$ cat src/rtl/hazard_pkg.sv
// Shared encodings and shadow-pipeline entry type for the hazard/forwarding controller.
package hazard_pkg;

  localparam int unsigned FWD_W = 2;
  localparam int unsigned CNT_W = 16;
  // Widest register address supported; narrower addresses are zero-extended into it.
  localparam int unsigned DST_W = 8;

  localparam logic [FWD_W-1:0] FWD_RF   = 2'd0;
  localparam logic [FWD_W-1:0] FWD_MEM  = 2'd1;
  localparam logic [FWD_W-1:0] FWD_WB   = 2'd2;
  localparam logic [FWD_W-1:0] FWD_HOLD = 2'd3;

  typedef struct packed {
    logic             valid;
    logic [DST_W-1:0] dst;
    logic             reg_write;
    logic             mem_read;
  } shadow_t;

  // A live writer of a nonzero register that this operand actually reads.
  function automatic logic entry_hit(shadow_t e, logic [DST_W-1:0] src, logic used);
    return used && e.valid && e.reg_write && (e.dst == src) && (src != '0);
  endfunction

endpackage

$ cat src/rtl/fwd_operand_mux.sv
// One source operand: load-use detection for ID and forward select/data mux for EX.
module fwd_operand_mux
  import hazard_pkg::*;
#(
  parameter int unsigned REG_AW   = 5,
  parameter int unsigned XLEN     = 32,
  parameter int unsigned LOAD_LAT = 1
) (
  input  logic              en_i,
  input  logic [REG_AW-1:0] id_src_i,
  input  logic              id_used_i,
  input  logic [REG_AW-1:0] ex_src_i,
  input  logic              ex_used_i,
  input  shadow_t           ex_e_i,
  input  shadow_t           mem_e_i,
  input  shadow_t           wb_e_i,
  input  shadow_t           hold_e_i,
  input  logic [XLEN-1:0]   rf_data_i,
  input  logic [XLEN-1:0]   mem_data_i,
  input  logic [XLEN-1:0]   wb_data_i,
  input  logic [XLEN-1:0]   hold_data_i,
  output logic              load_hit_o,
  output logic [FWD_W-1:0]  sel_o,
  output logic [XLEN-1:0]   data_o
);

  logic [DST_W-1:0] id_src;
  logic [DST_W-1:0] ex_src;

  assign id_src = DST_W'(id_src_i);
  assign ex_src = DST_W'(ex_src_i);

  // Newest producer wins; a load still in MEM has no data yet and is skipped.
  always_comb begin
    load_hit_o = 1'b0;
    sel_o      = FWD_RF;
    if (en_i) begin
      load_hit_o = entry_hit(ex_e_i, id_src, id_used_i) && ex_e_i.mem_read;
      if (LOAD_LAT >= 2) begin
        load_hit_o = load_hit_o || (entry_hit(mem_e_i, id_src, id_used_i) && mem_e_i.mem_read);
      end
      if (entry_hit(mem_e_i, ex_src, ex_used_i) && !mem_e_i.mem_read) begin
        sel_o = FWD_MEM;
      end else if (entry_hit(wb_e_i, ex_src, ex_used_i)) begin
        sel_o = FWD_WB;
      end else if (entry_hit(hold_e_i, ex_src, ex_used_i)) begin
        sel_o = FWD_HOLD;
      end
    end
  end

  always_comb begin
    data_o = rf_data_i;
    case (sel_o)
      FWD_MEM:  data_o = mem_data_i;
      FWD_WB:   data_o = wb_data_i;
      FWD_HOLD: data_o = hold_data_i;
      default:  data_o = rf_data_i;
    endcase
  end

endmodule

$ cat src/rtl/hazard_forward_ctrl.sv
// Hazard detection and operand forwarding for the 5-stage pipeline, with a
// shadow scoreboard of EX/MEM/WB/WB+1 destinations and stall/flush counters.
module hazard_forward_ctrl
  import hazard_pkg::*;
#(
  parameter int unsigned REG_AW   = 5,
  parameter int unsigned XLEN     = 32,
  parameter int unsigned NUM_SRC  = 2,
  parameter int unsigned LOAD_LAT = 1
) (
  input  logic                      clk,
  input  logic                      rst_n,
  input  logic                      id_valid,
  input  logic [NUM_SRC*REG_AW-1:0] id_src_addr,
  input  logic [NUM_SRC-1:0]        id_src_used,
  input  logic [REG_AW-1:0]         id_dst_addr,
  input  logic                      id_reg_write,
  input  logic                      id_mem_read,
  input  logic                      branch_taken,
  input  logic [NUM_SRC*XLEN-1:0]   ex_rf_data,
  input  logic [XLEN-1:0]           mem_alu_result,
  input  logic [XLEN-1:0]           wb_data,
  output logic                      stall,
  output logic                      bubble_ex,
  output logic                      flush_if,
  output logic [NUM_SRC*FWD_W-1:0]  fwd_sel,
  output logic [NUM_SRC*XLEN-1:0]   ex_src_data,
  output logic [CNT_W-1:0]          stall_cnt,
  output logic [CNT_W-1:0]          flush_cnt
);

  shadow_t                   ex_q, ex_d, mem_q, wb_q, hold_e_q;
  logic [NUM_SRC*REG_AW-1:0] ex_src_q, ex_src_d;
  logic [NUM_SRC-1:0]        ex_used_q, ex_used_d;
  logic [XLEN-1:0]           hold_data_q, hold_data_d;
  logic [CNT_W-1:0]          stall_cnt_q, stall_cnt_d;
  logic [CNT_W-1:0]          flush_cnt_q, flush_cnt_d;
  logic [NUM_SRC-1:0]        load_hit;

  for (genvar g = 0; g < NUM_SRC; g++) begin : g_src
    fwd_operand_mux #(
      .REG_AW   (REG_AW),
      .XLEN     (XLEN),
      .LOAD_LAT (LOAD_LAT)
    ) u_mux (
      .en_i        (rst_n),
      .id_src_i    (id_src_addr[g*REG_AW +: REG_AW]),
      .id_used_i   (id_src_used[g]),
      .ex_src_i    (ex_src_q[g*REG_AW +: REG_AW]),
      .ex_used_i   (ex_used_q[g]),
      .ex_e_i      (ex_q),
      .mem_e_i     (mem_q),
      .wb_e_i      (wb_q),
      .hold_e_i    (hold_e_q),
      .rf_data_i   (ex_rf_data[g*XLEN +: XLEN]),
      .mem_data_i  (mem_alu_result),
      .wb_data_i   (wb_data),
      .hold_data_i (hold_data_q),
      .load_hit_o  (load_hit[g]),
      .sel_o       (fwd_sel[g*FWD_W +: FWD_W]),
      .data_o      (ex_src_data[g*XLEN +: XLEN])
    );
  end

  // A taken branch overrides any load-use stall; everything is quiet in reset.
  always_comb begin
    stall     = rst_n && !branch_taken && (|load_hit);
    bubble_ex = rst_n && (branch_taken || stall);
    flush_if  = rst_n && branch_taken;
  end

  always_comb begin
    ex_d        = '0;
    ex_src_d    = '0;
    ex_used_d   = '0;
    hold_data_d = hold_data_q;
    stall_cnt_d = stall_cnt_q;
    flush_cnt_d = flush_cnt_q;
    if (id_valid && !stall && !branch_taken) begin
      ex_d.valid     = 1'b1;
      ex_d.dst       = DST_W'(id_dst_addr);
      ex_d.reg_write = id_reg_write;
      ex_d.mem_read  = id_mem_read;
      ex_src_d       = id_src_addr;
      ex_used_d      = id_src_used;
    end
    if (wb_q.valid && wb_q.reg_write) begin
      hold_data_d = wb_data;
    end
    if (stall && (stall_cnt_q != '1)) begin
      stall_cnt_d = stall_cnt_q + CNT_W'(1);
    end
    if (branch_taken && (flush_cnt_q != '1)) begin
      flush_cnt_d = flush_cnt_q + CNT_W'(1);
    end
  end

  always_ff @(posedge clk) begin
    if (!rst_n) begin
      ex_q        <= '0;
      mem_q       <= '0;
      wb_q        <= '0;
      hold_e_q    <= '0;
      ex_src_q    <= '0;
      ex_used_q   <= '0;
      hold_data_q <= '0;
      stall_cnt_q <= '0;
      flush_cnt_q <= '0;
    end else begin
      ex_q        <= ex_d;
      mem_q       <= ex_q;
      wb_q        <= mem_q;
      hold_e_q    <= wb_q;
      ex_src_q    <= ex_src_d;
      ex_used_q   <= ex_used_d;
      hold_data_q <= hold_data_d;
      stall_cnt_q <= stall_cnt_d;
      flush_cnt_q <= flush_cnt_d;
    end
  end

  assign stall_cnt = stall_cnt_q;
  assign flush_cnt = flush_cnt_q;

endmodule

$ cat config.mk
export PLATFORM = asap7
export DESIGN_NAME = hazard_forward_ctrl
export DESIGN_NICKNAME = d
export VERILOG_FILES = /design/src/rtl/hazard_pkg.sv /design/src/rtl/fwd_operand_mux.sv /design/src/rtl/hazard_forward_ctrl.sv
export SDC_FILE = /design/constraint.sdc
export NUM_CORES = 1
export LEC_CHECK = 0
export ABC_AREA = 1
export BUFFER_PORTS_ARGS = -buffer_cell BUFx2_ASAP7_75t_R
export CAP_MARGIN = 20
export CELL_PAD_IN_SITES_DETAIL_PLACEMENT = 1
export CELL_PAD_IN_SITES_GLOBAL_PLACEMENT = 1
export CORE_ASPECT_RATIO = 0.6
export CORE_MARGIN = 2.5
export CORE_UTILIZATION = 44
export CORNER = BC
export DETAILED_ROUTE_END_ITERATION = 12
export PLACE_DENSITY_LB_ADDON = 0.25
export SLEW_MARGIN = 20
export SYNTH_ARGS = -nofsm -noshare
export SYNTH_HDL_FRONTEND = slang
export SYNTH_HIERARCHICAL = 1
export SYNTH_MINIMUM_KEEP_SIZE = 0
export SYNTH_SLANG_ARGS = --single-unit
$ cat constraint.sdc
# times in ps, capacitances in fF
create_clock -name clk -period 510 [get_ports clk]
set_clock_uncertainty 15 [all_clocks]
set_input_delay 0 -clock clk [delete_from_list [all_inputs] [get_ports clk]]
set_output_delay 0 -clock clk [all_outputs]
set_load 5 [all_outputs]
== Word level (Yosys, flattened, before mapping) ==
Cells that the tools add are included.

* Equality and inequality tests: 16
* Multiplexer cells: 13
* Reduce and logical (&&, ||, !) cells: 55
* Add/subtract/negate cells: 2

{| class="wikitable"
|+ Operators with widths
! operator !! count
|-
| case mux 32 bit (3 select lines) || 2
|-
| equality test 8 x 5 -> 1 bit || 8
|-
| logical AND 1 bit || 45
|-
| adder 16 x 1 -> 16 bit, second input constant || 2
|-
| inequality test 16 bit, second input constant || 2
|-
| nonzero test 8 bit || 4
|-
| 2-to-1 mux 2 bit || 8
|-
| 2-to-1 mux 11 bit || 1
|-
| equality test 2 bit, second input constant || 4
|-
| equality test 2 x 1 -> 1 bit, second input constant || 2
|-
| zero test 1 bit || 3
|-
| 2-to-1 mux 1 bit || 2
|-
| AND reduction 2 bit || 1
|-
| OR reduction 2 bit || 1
|-
| logical OR 1 bit || 1
|}

* Output and inout port bits: 103
* Flip-flop bits (word level): 118
* Input port bits: 151
* Logic and storage cells: 106

== Depth between registers and ports, before layout ==
* Depth in word-level cells: 12
* Gate-level depth with buffers: 12
* Gate-level depth less buffers: 12

== By module ==
Netlist, hierarchy kept.

{| class="wikitable"
|+ By module, submodules not included
! module !! instances !! area each (um^2) !! cells an instance !! sequential area each (um^2)
|-
| hazard_forward_ctrl || 1 || 70.800 || 590 || 31.493
|-
| fwd_operand_mux || 2 || 33.301 || 296 || 0.000
|}

== Worst setup path after synthesis ==
No wires, ideal clock.

* Path kind: reg2reg
* Start point: reg ex_q[0] (netlist bit)
* End point: reg stall_cnt_q[13], in the netlist stall_cnt[13]
* Period minus slack after synthesis: 269.1 ps
* Slack: 240.9 ps
* Arrival: 239.0 ps
* Cell stages (with the launch flop): 13
* Data required time: 479.9 ps
* Setup time: 15.1 ps
* Buffers on the path: 1
* Cells stage by stage: DFFHQNx1 INVx1 INVx1 OR4x1 OR5x1 NOR2x1 AND2x2 OA21x2 NAND2x1 AOI21x1 BUFx6f OAI21x1 AOI21x1

* Longest elaborated chain between the ends: 5
* Elaborated cells on any way between the ends: 7
* Those cells by class: 2 x mux; 5 x reduce/logical

{| class="wikitable"
|+ Ends and longest elaborated chain
! element !! line !! source
|-
| from (decl) || hazard_forward_ctrl.sv:32 || <nowiki>shadow_t ex_q, ex_d, mem_q, wb_q, hold_e_q;</nowiki>
|-
| from (signal assigned) || hazard_forward_ctrl.sv:100 || <nowiki>ex_q <= '0;</nowiki>
|-
| from (signal assigned) || hazard_forward_ctrl.sv:110 || <nowiki>ex_q <= ex_d;</nowiki>
|-
| logical AND 1 bit || fwd_operand_mux.sv:38 || <nowiki>load_hit_o = entry_hit(ex_e_i, id_src, id_used_i) && ex_e_i.mem_read;</nowiki>
|-
| 2-to-1 mux 1 bit || fwd_operand_mux.sv:37 || <nowiki>if (en_i) begin</nowiki>
|-
| via load_hit[0] || hazard_forward_ctrl.sv:38 || <nowiki>logic [NUM_SRC-1:0] load_hit;</nowiki>
|-
| OR reduction 2 bit || hazard_forward_ctrl.sv:67 || <nowiki>stall = rst_n && !branch_taken && (|load_hit);</nowiki>
|-
| logical AND 1 bit || hazard_forward_ctrl.sv:67 ||
|-
| logical AND 1 bit || hazard_forward_ctrl.sv:90 || <nowiki>if (stall && (stall_cnt_q != '1)) begin</nowiki>
|-
| to (signal assigned) || hazard_forward_ctrl.sv:117 || <nowiki>stall_cnt_q <= stall_cnt_d;</nowiki>
|-
| to (decl) || hazard_forward_ctrl.sv:36 || <nowiki>logic [CNT_W-1:0] stall_cnt_q, stall_cnt_d;</nowiki>
|}

The timed path passes the listed nets, and every way through them passes these cells.
A chain may end at the register's enable or synchronous reset.

== Worst setup path after layout ==
* Start point: reg ex_src_q[3]
* End point: out ex_src_data[11]

* Longest elaborated chain between the ends: 9
* Elaborated cells on any way between the ends: 19
* Those cells by class: 6 x eq/ne; 5 x mux; 8 x reduce/logical

{| class="wikitable"
|+ Ends and longest elaborated chain
! element !! line !! source
|-
| from (decl) || hazard_forward_ctrl.sv:33 || <nowiki>logic [NUM_SRC*REG_AW-1:0] ex_src_q, ex_src_d;</nowiki>
|-
| from (signal assigned) || hazard_forward_ctrl.sv:114 || <nowiki>ex_src_q <= ex_src_d;</nowiki>
|-
| equality test 8 x 5 -> 1 bit || hazard_pkg.sv:23 || <nowiki>return used && e.valid && e.reg_write && (e.dst == src) && (src != '0);</nowiki>
|-
| logical AND 1 bit (2 in series) || hazard_pkg.sv:23 ||
|-
| 2-to-1 mux 2 bit || fwd_operand_mux.sv:46 || <nowiki>end else if (entry_hit(hold_e_i, ex_src, ex_used_i)) begin</nowiki>
|-
| 2-to-1 mux 2 bit || fwd_operand_mux.sv:44 || <nowiki>end else if (entry_hit(wb_e_i, ex_src, ex_used_i)) begin</nowiki>
|-
| 2-to-1 mux 2 bit (*) || fwd_operand_mux.sv:42 || <nowiki>if (entry_hit(mem_e_i, ex_src, ex_used_i) && !mem_e_i.mem_read) begin</nowiki>
|-
| 2-to-1 mux 2 bit (*) || fwd_operand_mux.sv:37 ||
|-
| equality test 2 bit / equality test 2 x 1 -> 1 bit (equally long branches) || fwd_operand_mux.sv:54 || <nowiki>case (sel_o)</nowiki>
|-
| case mux 32 bit (3 select lines) (*) || fwd_operand_mux.sv:54 ||
|-
| to (decl) || hazard_forward_ctrl.sv:27 || <nowiki>output logic [NUM_SRC*XLEN-1:0] ex_src_data,</nowiki>
|}

Mark *: on every way between the ends. The rest lies on a longest branch, timed or not.

==> summary.md <==
| Metric | Value |
|---|---|
| Status | `completed` |
| CP peak stage delay | `48 ps` |
| Post-route cell area | `172.6 sq um` |
| M4 wire length | `432 um` |
| TritonCTS buffer count | `9` |
| WS Path Type | `flop to output port` |
| Full die area | `517.3 sq um` |
| Port bufs | `253` |
| Skew-Pair Late Insertion Delay | `45 ps` |
| Clock power share | `0.335` |
| Vias | `12,041` |
| Fin. max-slew vios | `0` |
| Clk buf depth | `2` |
| CTS tree | `built` |
| DR WL/cell | `2.589 um` |
| Slowest cell on crit path | `NOR3x2` |
| Max-cap violations | `0` |
| Share of layout cells above drive strength 1 | `0.3707` |
| Via density | `7.070` |
| FF-to-FF path depth | `13` |
| M2 wire length | `1561 um` |
| Crit-path cells | `INVx1 -> NOR2x2 -> NAND2x1 -> NOR2x1 -> NOR3x2 -> AOI21x1 -> INVx1 -> NOR2x2 -> AOI21x1 -> NAND3x1 -> BUFx2` |
| Area growth syn-to-layout | `26.41%` |
| Worst vdd rail ir drop | `2.030 mV` |
| Avg Cell Area, Syn | `0.1161 sq um` |
| Unrepaired setup endpoints after global routing | `no` |
| Internal cell power | `519.8 uW` |
| Leading cell type in the layout, fill and taps excluded | `BUFx2` |
| Logic pwr share | `0.244` |
| Die W | `27.74 um` |
| Ant diodes | `0` |
| First-pass GRT wire length | `6569 um` |
| Critical path peak fanout | `34` |
| CP Data Arrival Time | `402 ps` |
| Clock-pin slew on the worst setup and hold paths | `17 ps` |
| Critical path startpoint category | `flop` |
| Dpl cell area | `155.6 sq um` |
| Hold Violations, Final | `0` |
| Sequential share of power | `0.421` |
| Total grt overflow | `0` |
| Overall Global Routing Usage | `0.1014` |
| Switching share of power | `0.3143` |
| LEAKAGE | `0.1128 uW` |
| WP depth | `11` |
| DP HPWL | `3322 um` |
| Vias in the first global route | `11,742` |
| P_sw | `238.3 uW` |
| Fill count | `2,405` |
| Worst Hold Depth | `6` |
| Critical Path End Type | `output port` |
| Synthesized area | `136.6 sq um` |
| Initial core utilization | `0.4551` |
| Core area | `300.1 sq um` |
| Largest net degree at the start of global routing | `66` |
| Data required time of the critical path | `495 ps` |
| Hold WC Path Type | `input port to flop` |
| Cells after Synth | `1,176` |
| Setup TNS | `0 ps` |
| YS warnings | `34` |
| Delay-heaviest family, CP | `simple AND/OR/NAND/NOR gates` |
| H-Tree Depth | `3` |
| Die Span Y | `18.65 um` |
| WP buf/inv | `3` |
| Post-DRT Antenna Nets | `0` |
| 1st-pass router iterations | `4` |
| Tcrit/Tclk final | `0.8173` |
| Nets | `1,751` |
| FP Rows | `49` |
| Routed wire length | `4409 um` |
| Min Tclk post-route | `416.8 ps` |
| Slew HR | `0.3445` |
| Final setup vio count | `0` |
| Clock sinks | `106` |
| Worst Tran Pin Value | `209.8 ps` |
| Clock Root Buffer | `BUFx8` |
| Residual DRC | `0` |
| Most frequent cells in the layout | `BUFx2, INVx1, NAND2x1` |
| WL M3 | `2063 um` |
| Final GP Congestion | `0.5745` |
| Fmax | `2399 MHz` |
| Power Density | `4392 nW/um^2` |
| I/O pin total | `254` |
| DR iter-0 viols | `164` |
==> layout make-up <==
class	count	area [sq um]	share of cell area
multi-input cells	797	91.49	0.5300
clock inverters	5	1.239	0.007179
clock buffers	11	2.129	0.01233
repair buffers	456	33.84	0.1960
well taps	98	2.858	0.01655
flip-flops and latches	106	30.91	0.1791
inverters	204	9.025	0.05228
tie cells	26	1.137	0.006588
==> per-stage QoR <==
stage | instances | util | power, uW | setup slack, ps | hold slack (ps)
finish | 1703 | 0.5753 | 758.2 | 93.16 | 2.057
global route | 1703 | 0.5753 | 775.8 | 76.77 | 1.882
CTS | 1703 | 0.5753 | 761.3 | 94.22 | 0.1494
detailed placement | 1499 | 0.5184 | 484.7 | 147.8 | -0.8339
global placement | 1497 | 0.5170 | 482.7 | 155.7 | -0.9901
floorplan | 1201 | - | 428.1 | 240.9 | -12.85
==> path summary, 6_finish.rpt <==
kind | from | slack (ps) | to
worst max-delay path | ex_src_q[3]$_SDFF_PN0_ | 93 | ex_src_data[11]
worst min-delay path | wb_data[16] | 2 | hold_data_q[16]$_SDFFE_PN0P_
worst max register to register | ex_q[3]$_SDFF_PN0_ | 192 | stall_cnt[14]$_SDFFE_PN0P_
worst min register to register | ex_q[0]$_SDFF_PN0_ | 21 | mem_q[0]$_SDFF_PN0_
==> power by group through the flow <==
stage | sequential, uW | combinational (uW) | clock [uW]
after global placement | 330 | 152 | 0
after detailed placement | 330 | 154 | 0
after CTS | 319 | 184 | 258
after floorplan | 330 | 98.0 | 0
final | 319 | 185 | 254
after global routing | 319 | 192 | 265
==> tightest hold or removal path, stage by stage <==
cell	delay, ps
BUFx2	11
BUFx2	15
BUFx2	14
INVx1	5
NAND2x1	5
OA211x2	22
==> flip-flops by register name (all words and copies together) (netlist names) <==
name	flops
ex_q	8
flush_cnt	16
mem_q	8
wb_q	7
ex_used_q	2
stall_cnt	16
hold_e_q	7
hold_data_q	32
ex_src_q	10
==> layer usage <==
metal | share of wire | vias to the layer above | GRT usage
M5 | 0.080 | 4 | 0.04703
M1 | - | 4641 | -
M4 | 0.098 | 236 | 0.04341
M2 | 0.35 | 6487 | 0.2013
M7 | 0 | - | 0
M6 | 0 | 2 | 0
M3 | 0.47 | 671 | 0.2032
==> timing repair <==
| action | in CTS | in global routing |
|---|---|---|
| hold buffers | 188 | 0 |
| setup buffers | 0 | 0 |
| endpoints found under the hold margin | 60 | 0 |
| endpoints found under the setup margin | 0 | 0 |
| resized for setup | 0 | 0 |
(Power assumes the default switching activity.)
